[config.mk]
export PLATFORM = ihp-sg13g2
export DESIGN_NAME = fp_sqrt_prenorm
export DESIGN_NICKNAME = d
export VERILOG_FILES = /design/src/rtl/fp_sqrt_pkg.sv /design/src/rtl/fp_lod.sv /design/src/rtl/fp_sqrt_prenorm.sv
export SDC_FILE = /design/constraint.sdc
export NUM_CORES = 1
export LEC_CHECK = 0
export BUFFER_PORTS_ARGS = -buffer_cell sg13g2_buf_2
export CAP_MARGIN = 20
export CORE_ASPECT_RATIO = 0.6
export CORE_UTILIZATION = 40
export CTS_CLUSTER_SIZE = 4
export DETAILED_ROUTE_END_ITERATION = 7
export PLACE_DENSITY = 0.59
export SKIP_CTS_REPAIR_TIMING = 1
export SYNTH_ARGS = -nofsm -noshare
export SYNTH_HDL_FRONTEND = slang
export SYNTH_HIERARCHICAL = 1
export SYNTH_SLANG_ARGS = --single-unit
[constraint.sdc]
create_clock -name CLK -period 1.5 [get_ports CLK]
set_clock_uncertainty 0.15 [all_clocks]
set_input_delay 0.075 -clock CLK [delete_from_list [all_inputs] [get_ports CLK]]
set_output_delay 0.075 -clock CLK [all_outputs]
set_load 0.1 [all_outputs]
[src/rtl/fp_sqrt_pkg.sv]
// Shared width helpers for the fixed-point square-root path (prenorm and core).
// The mantissa is unsigned 2.(WL-2); the half-exponent is signed clog2(WL)+1 bits.
package fp_sqrt_pkg;

    localparam int MANT_INT_BITS = 2;

    function automatic int calc_ew(input int wl);
        return $clog2(wl) + 1;
    endfunction

    function automatic int calc_pw(input int wl);
        return $clog2(wl);
    endfunction

    function automatic int mant_frac_bits(input int wl);
        return wl - MANT_INT_BITS;
    endfunction

endpackage

[src/rtl/fp_lod.sv]
// Leading-one detector: position of the highest set bit of vec (0 when vec is 0).
module fp_lod #(
    parameter int N  = 7,
    parameter int PW = 3
) (
    input  logic [N-1:0]  vec,
    output logic [PW-1:0] pos
);

    always_comb begin
        pos = '0;
        for (int i = 0; i < N; i++) begin
            if (vec[i]) pos = PW'(i);
        end
    end

endmodule

[src/rtl/fp_sqrt_prenorm.sv]
// Square-root pre-normalizer: din = mant * 4^exp_half with mant in [1,4).
// Three CE-gated stages: capture/classify, leading-one, shift/exponent.
module fp_sqrt_prenorm
    import fp_sqrt_pkg::*;
#(
    parameter int WI           = 4,
    parameter int WF           = 4,
    parameter int LUT_addWidth = 4,
    localparam int WL          = WI + WF,
    localparam int EW          = calc_ew(WL)
) (
    input  logic                    CLK,
    input  logic                    nRST,
    input  logic                    CE,
    input  logic [WL-1:0]           din,
    input  logic                    din_valid,
    output logic [WL-1:0]           mant,
    output logic [EW-1:0]           exp_half,
    output logic [LUT_addWidth-1:0] lut_addr,
    output logic                    dout_valid,
    output logic                    zero,
    output logic                    neg
);

    localparam int PW = calc_pw(WL);

    // stage 1
    logic          v1, neg1, zero1;
    logic [WL-1:0] d1;
    // stage 2
    logic          v2, neg2, zero2;
    logic [WL-1:0] d2;
    logic [PW-1:0] p2;
    logic [PW-1:0] p1;

    fp_lod #(.N(WL-1), .PW(PW)) u_lod (
        .vec (d1[WL-2:0]),
        .pos (p1)
    );

    always_ff @(posedge CLK or negedge nRST) begin
        if (!nRST) begin
            v1    <= 1'b0;
            d1    <= '0;
            neg1  <= 1'b0;
            zero1 <= 1'b0;
            v2    <= 1'b0;
            d2    <= '0;
            neg2  <= 1'b0;
            zero2 <= 1'b0;
            p2    <= '0;
        end else if (CE) begin
            v1    <= din_valid;
            d1    <= din;
            neg1  <= din[WL-1];
            zero1 <= (din == '0);
            v2    <= v1;
            d2    <= d1;
            neg2  <= neg1;
            zero2 <= zero1;
            p2    <= p1;
        end
    end

    // Odd e shifts one further so the leading one lands in the upper integer bit.
    logic signed [EW:0] e;
    logic [PW:0]        sh;
    logic [WL-1:0]      mant_n;
    logic [EW-1:0]      exp_n;

    always_comb begin
        e      = (EW+1)'(p2) - (EW+1)'(WF);
        sh     = e[0] ? ((PW+1)'(WL-1) - {1'b0, p2}) : ((PW+1)'(WL-2) - {1'b0, p2});
        mant_n = d2 << sh;
        exp_n  = e[EW:1];
        if (neg2 || zero2) begin
            mant_n = '0;
            exp_n  = '0;
        end
    end

    always_ff @(posedge CLK or negedge nRST) begin
        if (!nRST) begin
            dout_valid <= 1'b0;
            mant       <= '0;
            exp_half   <= '0;
            lut_addr   <= '0;
            zero       <= 1'b0;
            neg        <= 1'b0;
        end else if (CE) begin
            dout_valid <= v2;
            if (v2) begin
                mant     <= mant_n;
                exp_half <= exp_n;
                lut_addr <= mant_n[WL-2 -: LUT_addWidth];
                zero     <= zero2;
                neg      <= neg2;
            end
        end
    end

endmodule

==> results.sh, run 1 <==
export IMPL_core_area_um2=6500
export IMPL_die_w_um=143
export IMPL_clk_pin_slew_ns=0.04
export IMPL_cpMostUsedCell="buf_1"
export IMPL_fin_tns_setup_ns=0
export IMPL_die_height_um=99.8
export IMPL_fill_cells=357
export IMPL_antenna_found_initial=0
export IMPL_arrival_ns=1.11
export IMPL_num_rows=16
export IMPL_grt_pass1_wl_mm=7.09
export IMPL_rsz0062_at_grt="no"
export IMPL_syn_area_um2=2800
export IMPL_via_per_inst=5.92
export IMPL_period_share_pct=77.4
export IMPL_r2r_setup_slack_ns=0.44
export IMPL_hold_path_endpoint="mant[0]"
export IMPL_drive_above_1_share_pct=22.4
export IMPL_start_util_pct=43.0
export IMPL_routed_wl_mm=4.53
export IMPL_htreeDepth=3
export IMPL_dpl_hpwl_mm=3.52
export IMPL_grt_pass1_vias=1142
export IMPL_path_class="primary input to register"
export IMPL_ios=31
export IMPL_num_antenna_cells=0
export IMPL_worstPathMaxFanout=8
export IMPL_drt_wirelength_per_cell_um=24.8
export IMPL_cts_buffers_inserted=9
export IMPL_tightest_slew_ns=0.220
export IMPL_finalHoldViolCount=0
export IMPL_hold_start="mant[0]"
export IMPL_reg2regPathDepth=4
export IMPL_relSlewSlack_pct=91.2
export IMPL_cp_end_kind="register"
export IMPL_final_nets=192
export IMPL_portBuffers=30
export IMPL_dieArea_um2=14300
export IMPL_fmax_mhz=861
export IMPL_vdd_drop_max_v=0.00519
export IMPL_placed_area_um2=3020
export IMPL_fin_area_um2=3370
export IMPL_whs_path_depth=2
export IMPL_crit_chain="dlygate4sd3_1 > buf_2 > buf_1 > buf_1 > mux2_1"
export IMPL_r2r_end="mant[4]"
export IMPL_syn_avg_cell_area_um2=22.2
export IMPL_worstSkewPairLatency_ns=0.22
export IMPL_yosys_warnings=4
export IMPL_area_growth_pct=20.5
export IMPL_syn_inst=126
export IMPL_power_total_mw=2.56
export IMPL_setup_violations=0
export IMPL_fanout_violations=0
export IMPL_slew_viol_final=0
export IMPL_reg2reg_from="p2[1]"
export IMPL_vias=1084
export IMPL_tritoncts="done"
export IMPL_drc=0
export IMPL_cts_sinks=35
export IMPL_drtIter0Drc=20
export IMPL_grt_max_degree=9
export IMPL_total_leakage_power_nw=217
export IMPL_first_pass_iters=4
export IMPL_track_usage_pct=4.77
export IMPL_nWellTaps=0
export IMPL_status="finished, final reports clean"
export IMPL_syn_num_nets=138
export IMPL_crit_required_ns=1.45
export IMPL_max_stage_delay_ns=0.35
export IMPL_layout_min_cycle_time_ns=1.16
export IMPL_powerDensity_nw_per_um2=760
export IMPL_final_antenna_net_count=0
export IMPL_gp_congestion=0.493
export IMPL_cap_violations=0
export IMPL_hp_class="register to register"
export IMPL_cts_buffer_depth=2
export IMPL_crit_slowest_cell="dlygate4sd3_1"
export IMPL_root_buffer="buf_4"
export IMPL_critPathLaunchType="primary input"
export IMPL_grt_overflow=0
-- cell usage in the layout, fill, tap and decap left out --
master / count
mux4_1: 2
buf_4: 9
nand2_2: 1
and2_2: 1
buf_2: 30
buf_1: 13
nor2b_1: 1
a21o_1: 1
nand2_1: 14
nor4_1: 2
dlygate4sd3_1: 12
nor2_1: 2
dfrbpq_1: 35
inv_1: 12
o21ai_1: 15
mux2_1: 22
or2_1: 1
and2_1: 2
nand4_1: 1
nand2b_1: 1
a22oi_1: 2
nand3_1: 2
a21oi_1: 2
-- metrics by stage --
step                cells  hold WS [ns]  setup slack, ns  util, %
floorplan             126        0.0220            0.397        -
global placement      157         0.122            0.497     46.4
detailed placement    157         0.124            0.462     46.4
CTS                   171        -0.110            0.450     48.8
global route          183         0.157            0.279     51.8
finish                183         0.137            0.339     51.8
-- flip-flops by register name, summed over array words and instances (netlist names), 2 cells and up --
name	flops
p2	2
exp_half	2
d2	7
mant	8
d1	7
-- metal layers --
| layer | routed length (µm) | global-route usage, % | part of all wire [%] | vias up |
|---|---|---|---|---|
| Metal5 | 0 | 0 | 0 | - |
| Metal3 | 2360 | 9.14 | 52 | 8 |
| Metal1 | - | - | - | 571 |
| Metal4 | 21 | 0 | 0.46 | 0 |
| Metal2 | 2150 | 10.0 | 47 | 505 |
-- how the worst max path moves through the flow --
| stage | from | end | slack (ns) | cells after the start |
|---|---|---|---|---|
| finish | CE | d1[2] | 0.34 | 5 |
| floorplan | exp_half[2] | exp_half[2] | 0.40 | 1 |
| global route | CE | zero1 | 0.28 | 6 |
| detailed placement | p2[1] | mant[4] | 0.46 | 4 |
| global placement | CE | d1[0] | 0.50 | 4 |
| CTS | p2[1] | mant[4] | 0.45 | 4 |
-- critical path: cells and delay by family --
| family | cells | cell delay, ns |
|---|---|---|
| buffers and inverters | 4 | 0.83 |
| multiplexers | 1 | 0.20 |
-- cell type report --
class                           instances  area (µm²)  share of cell area, %
Clock buffer                            9         131                   3.88
Multi-Input combinational cell         72         898                   26.6
Timing Repair Buffer                   55         562                   16.7
Inverter                                7        38.1                   1.13
Clock inverter                          5        27.2                  0.807
Sequential cell                        35        1710                   50.9
-- power breakdown --
group / switching (mW) / total (mW) / internal, mW
Combinational: 0.468 / 0.644 / 0.176
Sequential: 0.0590 / 1.48 / 1.42
Clock: 0.213 / 0.443 / 0.229
(Power assumes the default switching activity.)
==> inputs of run 2 (changes only) <==
==> constraint.sdc (replaced) <==
create_clock -name CLK -period 1.2 [get_ports CLK]
set_clock_uncertainty 0.15 [all_clocks]
set_input_delay 0.06 -clock CLK [delete_from_list [all_inputs] [get_ports CLK]]
set_output_delay 0.06 -clock CLK [all_outputs]
set_load 0.1 [all_outputs]
==> run 2 against run 1 <==
Against the previous run:
- sequential share of layout area grew 0.16 points
- clock power grew 24%
- hold slack lost 0.00054 ns
- via count shrank 5.4%
- largest power group unchanged
- largest cell class unchanged
- highest routed layer unchanged
==> results.sh, run 2 (synthesis results as in run 1) <==
export IMPL_layout_commonest_cell="dfrbpq_1"
export IMPL_pre_cts_ws_ns=0.202
export IMPL_p_sw_share_pct=28.8
export IMPL_routed_wl_mm=4.72
export IMPL_pwr_share_comb_pct=24.9
export IMPL_dpl_hpwl_mm=3.53
export IMPL_status="finished, final reports clean"
export IMPL_drt_wirelength_per_cell_um=26.0
export IMPL_powerDensity_nw_per_um2=952
export IMPL_clk_pin_slew_ns=0.04
export IMPL_cap_violations=0
export IMPL_gp_congestion=0.504
export IMPL_worstPathMaxFanout=8
export IMPL_cp_end_kind="register"
export IMPL_drtIter0Drc=49
export IMPL_hp_class="register to register"
export IMPL_num_antenna_cells=0
export IMPL_final_nets=190
export IMPL_period_share_pct=94.1
export IMPL_first_pass_iters=4
export IMPL_crit_chain="dlygate4sd3_1 > buf_2 > mux2_1 > dlygate4sd3_1"
export IMPL_ios=31
export IMPL_grt_max_degree=9
export IMPL_vdd_drop_max_v=0.0111
export IMPL_tritoncts="done"
export IMPL_total_leakage_power_nw=215
export IMPL_arrival_ns=1.08
export IMPL_slew_viol_final=0
export IMPL_setup_violations=0
export IMPL_dieArea_um2=14300
export IMPL_pwr_share_clk_pct=17.1
export IMPL_fill_cells=369
export IMPL_finalHoldViolCount=0
export IMPL_rsz0062_at_grt="no"
export IMPL_p_switching_mw=0.922
export IMPL_path_class="primary input to register"
export IMPL_largest_register="mant"
export IMPL_portBuffers=30
export IMPL_antenna_found_initial=0
export IMPL_final_antenna_net_count=0
export IMPL_critPathLaunchType="primary input"
export IMPL_setup_ws_ns=0.0713
export IMPL_core_area_um2=6500
export IMPL_largest_register_ffs=8
export IMPL_num_rows=16
export IMPL_root_buffer="buf_4"
export IMPL_start_util_pct=43.0
export IMPL_htreeDepth=3
export IMPL_final_cell_mix="dfrbpq_1 (35), buf_2 (32), mux2_1 (22)"
export IMPL_fin_tns_setup_ns=0
export IMPL_relSlewSlack_pct=89.7
export IMPL_crit_slowest_cell="dlygate4sd3_1"
export IMPL_tightest_slew_ns=0.259
export IMPL_grt_pass1_vias=1064
export IMPL_worstSkewPairLatency_ns=0.22
export IMPL_drc=0
export IMPL_nWellTaps=0
export IMPL_track_usage_pct=4.69
export IMPL_internal_power_mw=2.28
export IMPL_cts_sinks=35
export IMPL_fanout_violations=0
export IMPL_max_stage_delay_ns=0.37
export IMPL_vias=1026
export IMPL_drive_above_1_share_pct=23.8
export IMPL_cpMostUsedCell="dlygate4sd3_1"
export IMPL_cts_buffer_depth=2
export IMPL_grt_pass1_wl_mm=6.80
export IMPL_via_per_inst=5.67
export IMPL_die_w_um=143
export IMPL_die_height_um=99.8
export IMPL_grt_overflow=0
export IMPL_fmax_mhz=886
export IMPL_cts_buffers_inserted=9
export IMPL_area_growth_pct=20.1
export IMPL_sequentialPowerShare_pct=57.9
export IMPL_crit_required_ns=1.16
export IMPL_layout_min_cycle_time_ns=1.13
export IMPL_top_regs="mant x8, d1 x7, d2 x7"
[run 2: final timing paths]
check                       startpoint     endpoint  slack, ns  depth (start not counted)
max                                 CE        d1[6]       0.07                          4
min                        exp_half[0]  exp_half[0]       0.14                          2
max reg2reg                       neg2      mant[0]       0.21                          3
min reg2reg                exp_half[0]  exp_half[0]       0.14                          2
max in group asynchronous         nRST        d2[5]       0.32                          3
min in group asynchronous         nRST        zero2       0.29                          2
[run 2: power groups by stage]
| stage | sequential (mW) | combinational [mW] | clock, mW |
|---|---|---|---|
| after floorplan | 2.13 | 0.360 | 0 |
| after global placement | 1.86 | 0.777 | 0 |
| after detailed placement | 1.87 | 0.779 | 0 |
| after CTS | 1.86 | 0.781 | 0.567 |
| after global routing | 1.87 | 0.838 | 0.614 |
| final | 1.85 | 0.797 | 0.548 |
[run 2: final cells by class]
type                    instances  area [µm²]  share of cell area [%]
clock inverters                 5        27.2                   0.810
flip-flops and latches         35        1710                    51.0
inverters                       7        38.1                    1.13
multi-input cells              72         898                    26.7
clock buffers                   9         131                    3.89
repair buffers                 53         552                    16.4
[run 2: critical path: cells and delay by family]
family                 cells  cell delay (ns)
multiplexers               1             0.18
buffers and inverters      3             0.84
[run 2: metrics by stage]
step	util (%)	total power [mW]	hold slack, ns	area, µm²	std cells
4_1_cts	48.7	3.21	-0.129	3160	169
2_1_floorplan	-	2.49	0.00701	2800	126
3_5_place_dp	46.2	2.65	0.108	3010	155
5_1_grt	51.7	3.32	0.156	3360	181
3_3_place_gp	46.2	2.64	0.106	3010	155
6_report	51.7	3.20	0.136	3360	181
[run 2: layer usage]
metal	share of wire, %	vias up	GRT usage (%)	routed length, µm
Metal1	-	562	-	-
Metal5	0	-	0	0
Metal3	48	9	8.49	2280
Metal2	50	455	10.5	2380
Metal4	1.3	0	0	60
==> inputs of run 3 (changes only) <==
--- a/config.mk
+++ b/config.mk
@@ -9,9 +9,11 @@
 export CAP_MARGIN = 20
 export CORE_ASPECT_RATIO = 0.6
 export CORE_UTILIZATION = 40
+export CTS_BUF_LIST = sg13g2_buf_16
 export CTS_CLUSTER_SIZE = 4
 export DETAILED_ROUTE_END_ITERATION = 7
 export PLACE_DENSITY = 0.59
+export RECOVER_POWER = 25
 export SKIP_CTS_REPAIR_TIMING = 1
 export SYNTH_ARGS = -nofsm -noshare
 export SYNTH_HDL_FRONTEND = slang
==> run 3 against run 2 <==
Against the previous run:
- combinational power decreased by 1%
- critical endpoint is now zero1
- flip-flop and latch count unchanged
- clock-buffer cell count unchanged
- largest cell class unchanged
- total power increased by 29%
- highest routed layer unchanged
- cell area increased by 7.4%
- final cell count decreased by 0.55%
- non-clock buffer count decreased by 1
- critical path depth decreased by 1
==> results.sh, run 3 (synthesis results as in run 1) <==
export IMPL_status="finished, final reports clean"
export IMPL_crit_required_ns=1.02
export IMPL_htreeDepth=3
export IMPL_drtIter0Drc=45
export IMPL_portBuffers=30
export IMPL_num_antenna_cells=0
export IMPL_cts_buffers_inserted=9
export IMPL_largest_register_ffs=8
export IMPL_drc=0
export IMPL_finalHoldViolCount=0
export IMPL_vdd_drop_max_v=0.00583
export IMPL_area_growth_pct=29.0
export IMPL_track_usage_pct=4.79
export IMPL_hold_path_endpoint="d1[6]"
export IMPL_routed_wl_mm=4.72
export IMPL_internal_power_mw=3.09
export IMPL_fanout_violations=0
export IMPL_worstPathMaxFanout=8
export IMPL_top_regs="mant x8, d1 x7, d2 x7"
export IMPL_fin_area_um2=3610
export IMPL_dieArea_um2=14300
export IMPL_powerDensity_nw_per_um2=1150
export IMPL_gp_congestion=0.504
export IMPL_clk_pin_slew_ns=0.02
export IMPL_first_pass_iters=4
export IMPL_final_antenna_net_count=0
export IMPL_num_rows=16
export IMPL_dpl_hpwl_mm=3.53
export IMPL_relSlewSlack_pct=83.3
export IMPL_tightest_slew_ns=0.418
export IMPL_p_switching_mw=1.05
export IMPL_reg2reg_from="neg2"
export IMPL_final_nets=189
export IMPL_rsz0062_at_grt="no"
export IMPL_hp_class="primary input to register"
export IMPL_nWellTaps=0
export IMPL_slew_viol_final=0
export IMPL_grt_pass1_vias=1078
export IMPL_sequentialPowerShare_pct=44.9
export IMPL_final_cells=180
export IMPL_grt_max_degree=9
export IMPL_ios=31
export IMPL_r2r_setup_slack_ns=0.19
export IMPL_via_per_inst=5.73
export IMPL_hold_start="CE"
export IMPL_cap_violations=0
export IMPL_grt_pass1_wl_mm=6.93
export IMPL_worstSkewPairLatency_ns=0.16
export IMPL_critPathLaunchType="primary input"
export IMPL_cts_sinks=35
export IMPL_total_leakage_power_nw=210
export IMPL_antenna_found_initial=0
export IMPL_reg2regPathDepth=3
export IMPL_cp_end_kind="asynchronous set/reset pin"
export IMPL_dp_cells=155
export IMPL_setup_violations=0
export IMPL_grt_overflow=0
export IMPL_p_sw_share_pct=25.4
export IMPL_core_area_um2=6500
export IMPL_r2r_end="mant[0]"
export IMPL_fmax_mhz=962
export IMPL_placed_area_um2=3010
export IMPL_layout_min_cycle_time_ns=1.04
export IMPL_period_share_pct=86.6
export IMPL_whs_path_depth=2
export IMPL_final_cell_mix="dfrbpq_1 (35), buf_2 (25), mux2_1 (22)"
export IMPL_cts_buffer_depth=2
export IMPL_die_w_um=143
export IMPL_path_class="primary input to asynchronous set/reset pin"
export IMPL_drt_wirelength_per_cell_um=26.2
export IMPL_start_util_pct=43.0
export IMPL_pwr_share_clk_pct=36.0
export IMPL_die_height_um=99.8
export IMPL_layout_commonest_cell="dfrbpq_1"
export IMPL_vias=1032
export IMPL_fill_cells=341
export IMPL_power_total_mw=4.14
export IMPL_fin_tns_setup_ns=0
export IMPL_pwr_share_comb_pct=19.1
export IMPL_root_buffer="buf_16"
export IMPL_tritoncts="done"
export IMPL_arrival_ns=0.86
export IMPL_drive_above_1_share_pct=20.0
export IMPL_largest_register="mant"
## run 3: changes by cell type in the layout (fill, tap and decap cells not counted)
cell / change
buf_1: +7
buf_16: +9
buf_2: -7
buf_4: -9
dlygate4sd3_1: -1
## run 3: worst max-delay path, stage by stage
cell and delay (ns):
dlygate4sd3_1 0.34, buf_1 0.20, buf_1 0.26
## run 3: layer usage
| layer | vias up | global-route usage, % | wire, µm | part of all wire, % |
|---|---|---|---|---|
| Metal2 | 465 | 10.8 | 2350 | 50 |
| Metal4 | 0 | 0 | 33 | 0.70 |
| Metal3 | 6 | 8.64 | 2340 | 50 |
| Metal5 | - | 0 | 0 | 0 |
| Metal1 | 561 | - | - | - |
## run 3: worst max-delay path by stage
stage	startpoint	cells after the start	end
2_1_floorplan	exp_half[2]	1	exp_half[2]
3_3_place_gp	v2	4	exp_half[0]
3_5_place_dp	CE	5	mant[6]
4_1_cts	v2	4	mant[6]
5_1_grt	nRST	3	v1
6_report	nRST	3	zero1
## run 3: metrics by stage
stage | worst slack, ns | util [%] | hold WS, ns
3_3_place_gp | 0.224 | 46.2 | 0.106
2_1_floorplan | 0.112 | - | 0.00701
4_1_cts | 0.199 | 52.9 | -0.0625
3_5_place_dp | 0.202 | 46.2 | 0.108
6_report | 0.160 | 55.5 | 0.0603
5_1_grt | 0.121 | 55.5 | 0.0711
## run 3: final cells by class
class	count	area, µm²	share of cell area (%)
clock inverter	5	27.2	0.754
timing repair buffer	52	523	14.5
sequential	35	1710	47.5
inverter	7	38.1	1.06
clock buffer	9	408	11.3
multi-input combinational	72	898	24.9
## run 3: power groups by stage
stage / logic, mW / clock network [mW] / registers (mW)
after global placement: 0.777 / 0 / 1.86
final: 0.788 / 1.49 / 1.86
after detailed placement: 0.779 / 0 / 1.87
after CTS: 0.781 / 1.52 / 1.86
after global routing: 0.828 / 1.56 / 1.88
after floorplan: 0.360 / 0 / 2.13
